**src/rtl/fetch_unit.sv**
```systemverilog
// fetch_unit: instruction fetch sequencer feeding a prefetch queue to decode
// Ports:
//   clk, rst            clock and synchronous active-high reset
//   Enable              fetch permitted while high
//   ImemAddress/Instr   word address to and instruction from a combinational-read memory
//   Redirect/RedirectPC load a new fetch PC and flush the queue
//   InstrValid/Ready    valid/ready handshake for the queue head (Instr, InstrPC)
//   Fault/FaultPC       latched fetch fault and the offending PC
// Optional: define FETCH_MISALIGN_CHECK_EN to fault on misaligned redirect targets.
module fetch_unit #(
    parameter int          ADDR_WIDTH  = 10,
    parameter logic [31:0] RESET_PC    = 32'h0000_0000,
    parameter int          QUEUE_DEPTH = 4
) (
    input  logic                  clk,
    input  logic                  rst,
    input  logic                  Enable,
    output logic [ADDR_WIDTH-3:0] ImemAddress,
    input  logic [31:0]           ImemInstr,
    input  logic                  Redirect,
    input  logic [31:0]           RedirectPC,
    output logic                  InstrValid,
    input  logic                  InstrReady,
    output logic [31:0]           Instr,
    output logic [31:0]           InstrPC,
    output logic                  Fault,
    output logic [31:0]           FaultPC
);
    localparam int PW = $clog2(QUEUE_DEPTH);
    localparam int CW = PW + 1;

    typedef enum logic [1:0] {IDLE, RUN, FAULT} state_t;

    state_t        state;
    logic [31:0]   pc;
    logic [31:0]   q_pc  [QUEUE_DEPTH];
    logic [31:0]   q_ins [QUEUE_DEPTH];
    logic [PW-1:0] head, tail;
    logic [CW-1:0] count;
    logic          pop, push, oob, misalign;

`ifdef FETCH_MISALIGN_CHECK_EN
    assign misalign = |RedirectPC[1:0];
`else
    assign misalign = 1'b0;
`endif

    assign ImemAddress = pc[ADDR_WIDTH-1:2];
    assign InstrValid  = count != '0;
    assign Instr       = InstrValid ? q_ins[head] : '0;
    assign InstrPC     = InstrValid ? q_pc[head] : '0;
    assign pop         = InstrValid && InstrReady;
    assign oob         = (pc >> ADDR_WIDTH) != '0;
    // A full queue still accepts a push when the head leaves at the same edge.
    assign push        = state == RUN && !Redirect && !oob && (count < CW'(QUEUE_DEPTH) || pop);

    always_ff @(posedge clk) begin
        if (push) begin
            q_pc[tail]  <= pc;
            q_ins[tail] <= ImemInstr;
        end
    end

    always_ff @(posedge clk) begin
        if (rst) begin
            state   <= IDLE;
            pc      <= RESET_PC;
            head    <= '0;
            tail    <= '0;
            count   <= '0;
            Fault   <= 1'b0;
            FaultPC <= '0;
        end else begin
            // A redirect flushes the queue and discards any pop of that cycle.
            if (Redirect) begin
                head  <= '0;
                tail  <= '0;
                count <= '0;
            end else begin
                if (pop) head <= head + 1'b1;
                if (push) tail <= tail + 1'b1;
                count <= count + CW'(push) - CW'(pop);
            end
            case (state)
                IDLE: begin
                    if (Redirect && misalign) begin
                        state   <= FAULT;
                        Fault   <= 1'b1;
                        FaultPC <= RedirectPC;
                    end else if (Redirect) pc <= RedirectPC & ~32'h3;
                    else if (Enable) state <= RUN;
                end
                RUN: begin
                    if (Redirect && misalign) begin
                        state   <= FAULT;
                        Fault   <= 1'b1;
                        FaultPC <= RedirectPC;
                    end else if (Redirect) pc <= RedirectPC & ~32'h3;
                    else if (oob) begin
                        state   <= FAULT;
                        Fault   <= 1'b1;
                        FaultPC <= pc;
                    end else begin
                        if (push) pc <= pc + 32'd4;
                        if (!Enable) state <= IDLE;
                    end
                end
                default: begin
                    if (Redirect && misalign) FaultPC <= RedirectPC;
                    else if (Redirect) begin
                        state <= RUN;
                        Fault <= 1'b0;
                        pc    <= RedirectPC & ~32'h3;
                    end
                end
            endcase
        end
    end
endmodule

```
**config.mk**
```make
export PLATFORM = asap7
export DESIGN_NAME = fetch_unit
export DESIGN_NICKNAME = d
export VERILOG_FILES = /design/src/rtl/fetch_unit.sv
export SDC_FILE = /design/constraint.sdc
export NUM_CORES = 1
export LEC_CHECK = 0
export ABC_AREA = 1
export BUFFER_PORTS_ARGS = -buffer_cell BUFx2_ASAP7_75t_R
export CORE_MARGIN = 2
export CORE_UTILIZATION = 40
export CORNER = TC
export DETAILED_ROUTE_END_ITERATION = 10
export PLACE_DENSITY_LB_ADDON = 0.3
export SYNTH_ARGS = -nofsm -noshare
export SYNTH_HDL_FRONTEND = slang
export SYNTH_SLANG_ARGS = --single-unit
```
**constraint.sdc**
```tcl
# times in ps, capacitances in fF
create_clock -name clk -period 320 [get_ports clk]
set_input_delay 32 -clock clk [delete_from_list [all_inputs] [get_ports clk]]
set_output_delay 32 -clock clk [all_outputs]
set_load 2 [all_outputs]
```
==> metrics.csv, run 1 <==
metric,value,unit
die area,749,um2
Layout Nets,1961,
worst r2r dst,q_pc[2][12],
failing checks,negative setup slack,
Sequential cell area,93.4,um2
critical path startpoint category,flip-flop,
critical-path maximum fanout,7,
post-DP HPWL,3.40,mm
"Seq/Total Area, Yosys",42.7,%
Die Ht,27.4,um
crit path buf inv count,4,
"CP delay by family, top",buffers and inverters,
worst clock skew,11.1,ps
Tightest Pin Transition,216,ps
Yosys cell types,37,
Root Buffer,BUFx8,
Die Width,27.4,um
worst setup margin,-28.4,ps
Via density,7.68,
most frequent cells in the layout,"DFFHQNx1, AO21x1, BUFx2",
r2r setup slk,3,ps
crit-path cells,BUFx6f > INVx8 > BUFx10 > AO21x1 > AO21x1 > AOI21x1 > BUFx3,
CORE AREA,534,um2
Hold EP,pc[19],
Filler cells,2609,
Yosys warnings,1,
CP max stage cell,DFFHQNx3,
CTS Sinks,320,
GRT Residual Overflow,0,
Worst-path clk slew,19,ps
"most common cell after layout, fill and taps aside",DFFHQNx1,
CTS tree,done,
Starting Density,40.9,%
Mapped Area,218,um2
run status,finished with violations,
Pins Over Slew Limit,0,
RSZ-0062 raised after global routing,true,
Critical R2R Launch,pc[21],
first-pass iteration count of the detailed router,6,
Slew HR,32.4,%
total CTS buffers,19,
reg2reg path depth,8,
hold path depth,5,
fmax,2870,MHz
GRT Util Overall,8.31,%
synthesized flop and latch total,320,
total power,2.60,mW
1st-iter DRT viols,272,
post-DR wirelength/cell,2.65,um
Critical Path End Type,output pin,
WP data required,288,ps
Worst-Skew Late Latency,91,ps
syn avg cell area,0.134,um2
I/O Buffers,168,
total of max-cap violations,0,
final setup violation count,62,
final wirelength,5.48,mm
Power Density,10200,mW/mm2
LEAKAGE,277,nW
CTS max path bufs,3,
Hold Startpoint,RedirectPC[19],
IO Pins,175,
HP Class,in2reg,
fraction of layout cells with a size suffix above 1,30.3,%
Final ANT Viol Nets,0,
first-pass GRT wire length,8.17,mm
Placer Congestion,0.566,
CTS H-tree lvls,1,
setup total negative slack,-1374,ps
final period utilization,109,%
number of global-route vias before repair,14300,
"Hold Violations, Final",0,
area of the multi-input gates,105,um2
# rows,85,
kind of critical path,reg2out,
largest net degree at the start of global routing,84,
minimum clock period,348,ps
cell mode on critical path,AO21x1,
Gate Count Post-Synth,1633,
DRC errors left,0,
ANT cells,0,
crit path DAT,316,ps
area grow syn2layout,16.9,%
worst vdd rail ir drop,4.47,mV
CP peak stage delay,72,ps
DR vias,15900,
==> report_power, final <==
part,switching [mW],internal [mW],total [mW]
combinational,0.148,0.174,0.322
sequential,0.0420,1.29,1.33
clock,0.436,0.508,0.944
total,0.626,1.97,2.60
==> routing by layer <==
metal  vias up  track usage [%]  share of wire, %  routed length (um)
M2        8786             20.1                41                2220
M1        6087                -                 -                   -
M5           0             1.29               2.5                 135
M7           -                0                 0                   0
M4         144             2.08               8.8                 481
M3         894             16.7                48                2640
M6           0                0                 0                   0
==> cells by family (layout without fill, tap and decap cells) <==
group,Yosys count,after routing,share of synthesized area (%)
AO/OA/AOI/OAI,638,638,29.8
XOR/XNOR,7,7,0.514
adder cells (fa/ha/maj),1,1,0.0934
buffers and inverters,279,545,9.21
flip-flops,320,320,42.7
other,1,4,0.0200
AND/OR/NAND/NOR,387,388,17.6
==> metrics by stage <==
step	worst slack [ps]	instance area, um2	std cells	utilization [%]	hold slack (ps)
finish	-28.4	255	2073	47.8	3.37
global route	-40.8	255	2073	47.8	1.03
CTS	-28.4	251	2046	47.0	0.0168
detailed placement	9.20	231	1899	43.3	50.8
global placement	12.0	231	1899	43.3	50.3
floorplan	8.80	219	1636	-	40.9
==> state kept, by name, summed over array words and instances (netlist names), named ones only <==
signal / count
head: 2
tail: 2
pc: 30
count: 3
Fault: 1
state: 2
FaultPC: 30
q_ins: 128
q_pc: 120
==> worst min-delay path, stage by stage <==
cell     delay (ps)
BUFx2            15
BUFx2            19
AO32x1           20
AOI21x1          11
NOR2x1           11
==> timing repair <==
item,4_1_cts,5_1_grt
pin swaps,2,24
hold buffers,99,3
gates resized for setup,90,30
gates cloned,10,8
setup buffers,5,17
endpoints found under the setup margin,63,165
hold endpoints to repair,157,5
==> area by class of cell <==
cell class              count  share of cell area [%]
well taps                 170                    1.94
clock inverters             7                   0.405
flip-flops and latches    320                    36.6
inverters                 125                    2.30
clock buffers              26                    2.93
repair inverters            2                  0.0685
tie cells                   4                  0.0685
repair buffers            385                    14.5
multi-input cells        1034                    41.2
==> worst max-delay path by stage <==
stage	end	from	cells after the start	slack [ps]
3_5_place_dp	pc[6]	pc[12]	7	9
2_1_floorplan	count[1]	pc[12]	8	9
4_1_cts	Instr[1]	flip-flop	7	-28
5_1_grt	InstrPC[2]	flip-flop	6	-41
3_3_place_gp	pc[29]	pc[23]	8	12
6_report	Instr[1]	flip-flop	7	-28
==> cell usage after synthesis <==
library cell,count,area share [%]
NOR2x2,22,1.5
OR3x1,86,3.4
NAND2x2,5,0.33
AND2x2,12,0.48
AND2x4,1,0.067
OAI21x1,183,9.8
INVx1,118,2.4
AO32x1,2,0.11
NOR3x1,4,0.29
BUFx4f,2,0.11
INVx2,1,0.027
AO21x1,277,11
BUFx12f,10,1.2
OA21x2,82,3.8
FAx1,1,0.093
XOR2x2,7,0.51
NAND2x1,34,1.4
AO22x1,2,0.12
NOR3x2,2,0.27
OR4x1,82,3.8
INVx3,4,0.13
NAND3x2,3,0.40
NOR2x1,103,4.1
NAND3x1,2,0.15
BUFx2,124,4.1
OA211x2,2,0.11
TIELOx1,1,0.020
AND3x4,1,0.093
BUFx3,2,0.080
INVx4,1,0.040
AOI21x1,90,4.8
AND4x1,14,0.65
INVx6,1,0.053
BUFx6f,16,1.1
DFFHQNx1,320,43
AND3x1,15,0.60
OR3x2,1,0.047
Note: power is estimated with default switching activity, not from simulation.
==> run 2, diff against run 1 <==
--- a/config.mk
+++ b/config.mk
@@ -11,7 +11,7 @@
 export CORE_UTILIZATION = 40
 export CORNER = TC
 export DETAILED_ROUTE_END_ITERATION = 10
-export PLACE_DENSITY_LB_ADDON = 0.3
+export PLACE_DENSITY = 0.73
 export SYNTH_ARGS = -nofsm -noshare
 export SYNTH_HDL_FRONTEND = slang
 export SYNTH_SLANG_ARGS = --single-unit
==> metrics.csv, run 2 (same netlist as run 1, synthesis figures left out) <==
metric,value,unit,change
hold path depth,5,,unchanged
Critical Path End Type,output pin,,unchanged
Clock power frac,36.8,%,was 36.4%
most frequent cells in the layout,"DFFHQNx1, AO21x1, BUFx2",,unchanged
Hold EP,q_ins[0][7],,was pc[19]
LEAKAGE,288,nW,was 277 nW
Power Density,10100,mW/mm2,was 10200 mW/mm2
"most common cell after layout, fill and taps aside",DFFHQNx1,,unchanged
Worst-path clk slew,19,ps,about the same
CTS tree,done,,unchanged
Critical R2R Launch,pc[19],,was pc[21]
CTS max path bufs,3,,unchanged
critical-path maximum fanout,62,,was 7
failing checks,negative setup slack,,unchanged
worst setup margin,-35.0,ps,was -28.4 ps
DRC errors left,0,,unchanged
GRT Util Overall,8.38,%,was 8.31%
number of global-route vias before repair,14600,,was 14300
critical path startpoint category,flip-flop,,unchanged
final period utilization,111,%,was 109%
post-route cell area,259,um2,was 255 um2
r2r setup slk,-18,ps,was 3 ps
Reg power frac,51.0,%,was 51.2%
CTS H-tree lvls,1,,unchanged
Hold Startpoint,ImemInstr[7],,was RedirectPC[19]
# rows,85,,unchanged
Via density,7.69,,was 7.68
fmax,2820,MHz,was 2870 MHz
Die Ht,27.4,um,unchanged
kind of critical path,reg2out,,unchanged
RSZ-0062 raised after global routing,true,,unchanged
Pins Over Slew Limit,0,,unchanged
worst r2r dst,pc[25],,was q_pc[2][12]
Starting Density,40.9,%,unchanged
1st-iter DRT viols,332,,was 272
largest net degree at the start of global routing,84,,unchanged
P_int,1.98,mW,was 1.97 mW
first-pass GRT wire length,8.20,mm,was 8.17 mm
Logic pwr share,12.2,%,was 12.4%
HP Class,in2reg,,unchanged
final wirelength,5.53,mm,was 5.48 mm
worst vdd rail ir drop,4.02,mV,was 4.47 mV
Root Buffer,BUFx8,,unchanged
WP data required,288,ps,about the same
CORE AREA,534,um2,unchanged
reg2reg path depth,11,,was 8
Slew HR,51.7,%,was 32.4%
total of max-cap violations,0,,unchanged
I/O Buffers,168,,unchanged
Final ANT Viol Nets,0,,unchanged
Filler cells,2445,,was 2609
setup total negative slack,-1987,ps,was -1374 ps
area of placed instances,231,um2,about the same
Worst-Skew Late Latency,90,ps,was 91 ps
minimum clock period,355,ps,was 348 ps
Layout Nets,1977,,was 1961
fraction of layout cells with a size suffix above 1,31.0,%,was 30.3%
"Hold Violations, Final",0,,unchanged
IO Pins,175,,unchanged
register bank with the most flops,q_ins,,unchanged
worst clock skew,9.67,ps,was 11.1 ps
crit path DAT,323,ps,was 316 ps
post-DP HPWL,3.36,mm,was 3.40 mm
Largest register FFs,128,,unchanged
die area,749,um2,unchanged
NetSw,632,uW,was 626 uW
GRT Residual Overflow,0,,unchanged
Top Registers,"q_ins: 128 flops, q_pc: 120 flops",,unchanged
area grow syn2layout,18.7,%,was 16.9%
Tightest Pin Transition,155,ps,was 216 ps
total CTS buffers,19,,unchanged
post-DR wirelength/cell,2.65,um,about the same
ANT cells,0,,unchanged
CTS Sinks,320,,unchanged
run status,finished with violations,,unchanged
Placer Congestion,0.561,,was 0.566
DR vias,16100,,was 15900
Net Sw Frac,24.2,%,was 24.1%
first-pass iteration count of the detailed router,4,,was 6
Die Width,27.4,um,unchanged
final setup violation count,132,,was 62
[run 2: cell count changes in the layout (fill, tap and decap cells not counted), sizes merged]
cell / before / now
BUF: 411 / 428
CKINVDC: 2 / 3
INV: 132 / 130
[run 2: layout make-up]
cell class	count	area, um2	area share (%)
timing repair buffer	402	40.5	15.6
inverter	125	5.95	2.29
multi-input combinational	1034	105	40.6
tap	170	4.96	1.91
clock buffer	26	7.57	2.92
clock inverter	7	1.40	0.540
timing repair inverter	1	0.102	0.0394
sequential	320	93.4	36.0
tie	4	0.175	0.0675
[run 2: critical path: stages, from the launching register on]
cell and delay (ps):
DFFHQNx2 76, BUFx12f 37, AO21x1 33, AO21x1 24, AOI21x1 16, BUFx3 27
[run 2: power by group through the flow]
stage | Clock, mW | Sequential, mW | Combinational (mW)
finish | 0.961 | 1.33 | 0.320
global route | 0.999 | 1.33 | 0.335
CTS | 0.965 | 1.33 | 0.315
detailed placement | 0 | 1.37 | 0.294
global placement | 0 | 1.37 | 0.290
floorplan | 0 | 1.37 | 0.242
[run 2: worst max-delay path by stage]
stage | startpoint | end | slack [ps] | depth (start not counted)
after floorplan | pc[12] | count[1] | 9 | 8
after global placement | pc[21] | q_ins[3][24] | 8 | 8
after detailed placement | pc[21] | q_ins[3][23] | 4 | 8
after CTS | flip-flop | Instr[17] | -30 | 7
after global routing | flip-flop | Instr[5] | -46 | 7
final | flip-flop | InstrPC[22] | -35 | 5
[run 2: timing repair]
action / 4_1_cts / 5_1_grt
setup endpoints to repair: 63 / 150
pin swaps: 20 / 39
gates resized for setup: 109 / 52
endpoints found under the hold margin: 159 / 4
gates cloned: 16 / 9
setup buffers: 10 / 21
hold buffers: 94 / 4
[run 2: routing by layer]
metal / share of wire [%] / vias to the layer above / global-route usage (%) / wire length [um]
M1: - / 6120 / - / -
M2: 35 / 8831 / 18.6 / 1960
M3: 51 / 976 / 18.0 / 2830
M4: 11 / 132 / 2.30 / 596
M5: 2.6 / 0 / 1.53 / 146
M6: 0 / 0 / 0 / 0
M7: 0 / - / 0 / 0
[run 2: per-stage QoR]
| stage | std cells | hold WS (ps) | power (mW) | util, % | setup slack (ps) |
|---|---|---|---|---|---|
| 5_1_grt | 2089 | 0.0899 | 2.67 | 48.5 | -45.7 |
| 3_3_place_gp | 1902 | 50.3 | 1.66 | 43.3 | 7.56 |
| 4_1_cts | 2055 | 0.199 | 2.61 | 47.5 | -29.9 |
| 3_5_place_dp | 1902 | 50.8 | 1.67 | 43.3 | 4.17 |
| 6_report | 2089 | 2.35 | 2.61 | 48.5 | -35.0 |
| 2_1_floorplan | 1636 | 40.9 | 1.61 | - | 8.80 |
==> run 3, diff against run 2 <==
--- a/config.mk
+++ b/config.mk
@@ -7,11 +7,12 @@
 export LEC_CHECK = 0
 export ABC_AREA = 1
 export BUFFER_PORTS_ARGS = -buffer_cell BUFx2_ASAP7_75t_R
-export CORE_MARGIN = 2
+export CORE_MARGIN = 1.2
 export CORE_UTILIZATION = 40
 export CORNER = TC
 export DETAILED_ROUTE_END_ITERATION = 10
 export PLACE_DENSITY = 0.73
+export SKIP_CTS_REPAIR_TIMING = 1
 export SYNTH_ARGS = -nofsm -noshare
 export SYNTH_HDL_FRONTEND = slang
 export SYNTH_SLANG_ARGS = --single-unit
==> metrics.csv, run 3 (same netlist as run 1, synthesis figures left out) <==
metric,value,unit,change
run status,finished with violations,,unchanged
failing checks,negative setup slack,,unchanged
Layout Nets,1946,,was 1977
"Hold Violations, Final",0,,unchanged
Clock power frac,34.6,%,was 36.8%
post-DP HPWL,3.19,mm,was 3.36 mm
critical-path maximum fanout,62,,unchanged
critical path startpoint category,flip-flop,,unchanged
CORE AREA,534,um2,unchanged
"Cell Count, Final, Fillers Out",2057,,was 2089
Slew HR,33.2,%,was 51.7%
total of max-cap violations,0,,unchanged
die area,664,um2,was 749 um2
worst vdd rail ir drop,3.80,mV,was 4.02 mV
kind of critical path,reg2out,,unchanged
Die Ht,25.8,um,was 27.4 um
Root Buffer,BUFx8,,unchanged
minimum clock period,379,ps,was 355 ps
largest net degree at the start of global routing,125,,was 84
Logic pwr share,12.5,%,was 12.2%
ANT cells,0,,unchanged
RSZ-0062 raised after global routing,true,,unchanged
post-DR wirelength/cell,2.53,um,was 2.65 um
"most common cell after layout, fill and taps aside",DFFHQNx1,,unchanged
Final ANT Viol Nets,0,,unchanged
first-pass iteration count of the detailed router,4,,unchanged
CTS max path bufs,3,,unchanged
crit path DAT,347,ps,was 323 ps
dpl cells,1902,,unchanged
LEAKAGE,277,nW,was 288 nW
worst clock skew,8.48,ps,was 9.67 ps
GRT Util Overall,8.48,%,was 8.38%
final setup violation count,113,,was 132
Worst-Skew Late Latency,88,ps,was 90 ps
# rows,85,,unchanged
Net Sw Frac,24.0,%,was 24.2%
WP data required,288,ps,about the same
P_int,1.91,mW,was 1.98 mW
DRC errors left,0,,unchanged
IO Pins,175,,unchanged
Power Density,9940,mW/mm2,was 10100 mW/mm2
area of placed instances,230,um2,was 231 um2
number of global-route vias before repair,14100,,was 14600
Placer Congestion,0.544,,was 0.561
I/O Buffers,168,,unchanged
most frequent cells in the layout,"DFFHQNx1, AO21x1, BUFx2",,unchanged
Die Width,25.8,um,was 27.4 um
Largest register FFs,128,,unchanged
area grow syn2layout,16.0,%,was 18.7%
Critical Path End Type,output pin,,unchanged
Via density,7.67,,was 7.69
first-pass GRT wire length,7.48,mm,was 8.20 mm
CTS tree,done,,unchanged
Pins Over Slew Limit,0,,unchanged
setup total negative slack,-2889,ps,was -1987 ps
final wirelength,5.20,mm,was 5.53 mm
worst setup margin,-59.2,ps,was -35.0 ps
DR vias,15800,,was 16100
HP Class,in2reg,,unchanged
final period utilization,119,%,was 111%
Top Registers,"q_ins: 128 flops, q_pc: 120 flops",,unchanged
register bank with the most flops,q_ins,,unchanged
fmax,2640,MHz,was 2820 MHz
1st-iter DRT viols,287,,was 332
Worst-path clk slew,17,ps,was 19 ps
CTS H-tree lvls,1,,unchanged
Filler cells,2512,,was 2445
Starting Density,40.9,%,unchanged
CTS Sinks,320,,unchanged
Reg power frac,52.9,%,was 51.0%
Tightest Pin Transition,214,ps,was 155 ps
GRT Residual Overflow,0,,unchanged
fraction of layout cells with a size suffix above 1,29.7,%,was 31.0%
NetSw,605,uW,was 632 uW
total CTS buffers,19,,unchanged
post-route cell area,253,um2,was 259 um2
## run 3: cell count changes in the layout (fill, tap and decap cells not counted), sizes merged
cell     change
BUF         -30
INV          +2
CKINVDC      -3
NOR2         -1
## run 3: final cells by class
cell class                 count  area, um2  area share, %
timing repair buffer         370       36.4           14.4
timing repair inverter         3      0.262          0.104
clock inverter                 4      0.394          0.155
inverter                     125       5.86           2.31
clock buffer                  28       6.90           2.72
multi-input combinational   1033        105           41.5
tie                            4      0.175         0.0690
tap                          170       4.96           1.96
sequential                   320       93.4           36.8
## run 3: path summary, 6_finish.rpt
check                                    from            to  slack [ps]  cells after the start
worst max-delay path                flip-flop      Instr[1]         -59                      5
worst min-delay path            ImemInstr[21]  q_ins[3][21]           3                      5
worst max register to register         pc[21]  q_ins[3][19]          -7                      9
worst min register to register   q_ins[3][26]  q_ins[3][26]          50                      1
## run 3: layer usage
layer / track usage (%) / wire (um) / up-vias
M7: 0 / 0 / -
M6: 0 / 0 / 0
M5: 1.38 / 115 / 0
M4: 2.05 / 488 / 125
M3: 17.7 / 2580 / 901
M2: 19.9 / 2020 / 8687
M1: - / - / 6056
## run 3: power by group through the flow
stage	logic [mW]	clock network, mW	registers (mW)
after floorplan	0.242	0	1.37
after global placement	0.291	0	1.37
after detailed placement	0.294	0	1.37
after CTS	0.295	0.879	1.33
after global routing	0.329	0.910	1.33
final	0.314	0.872	1.33
## run 3: worst max-delay path, cell delays in order, from the launching register on
cell and delay (ps):
DFFHQNx2 65, BUFx10 33, AO21x1 44, AO21x1 24, AOI21x1 19, BUFx3 26
## run 3: through the flow
step	total power, mW	hold WS, ps	setup WS [ps]	util (%)
2_1_floorplan	1.61	40.9	8.80	-
3_3_place_gp	1.66	50.3	5.58	43.2
3_5_place_dp	1.67	50.8	4.93	43.2
4_1_cts	2.51	-36.0	-58.4	44.5
5_1_grt	2.57	0.211	-68.1	47.4
6_report	2.52	2.63	-59.2	47.4
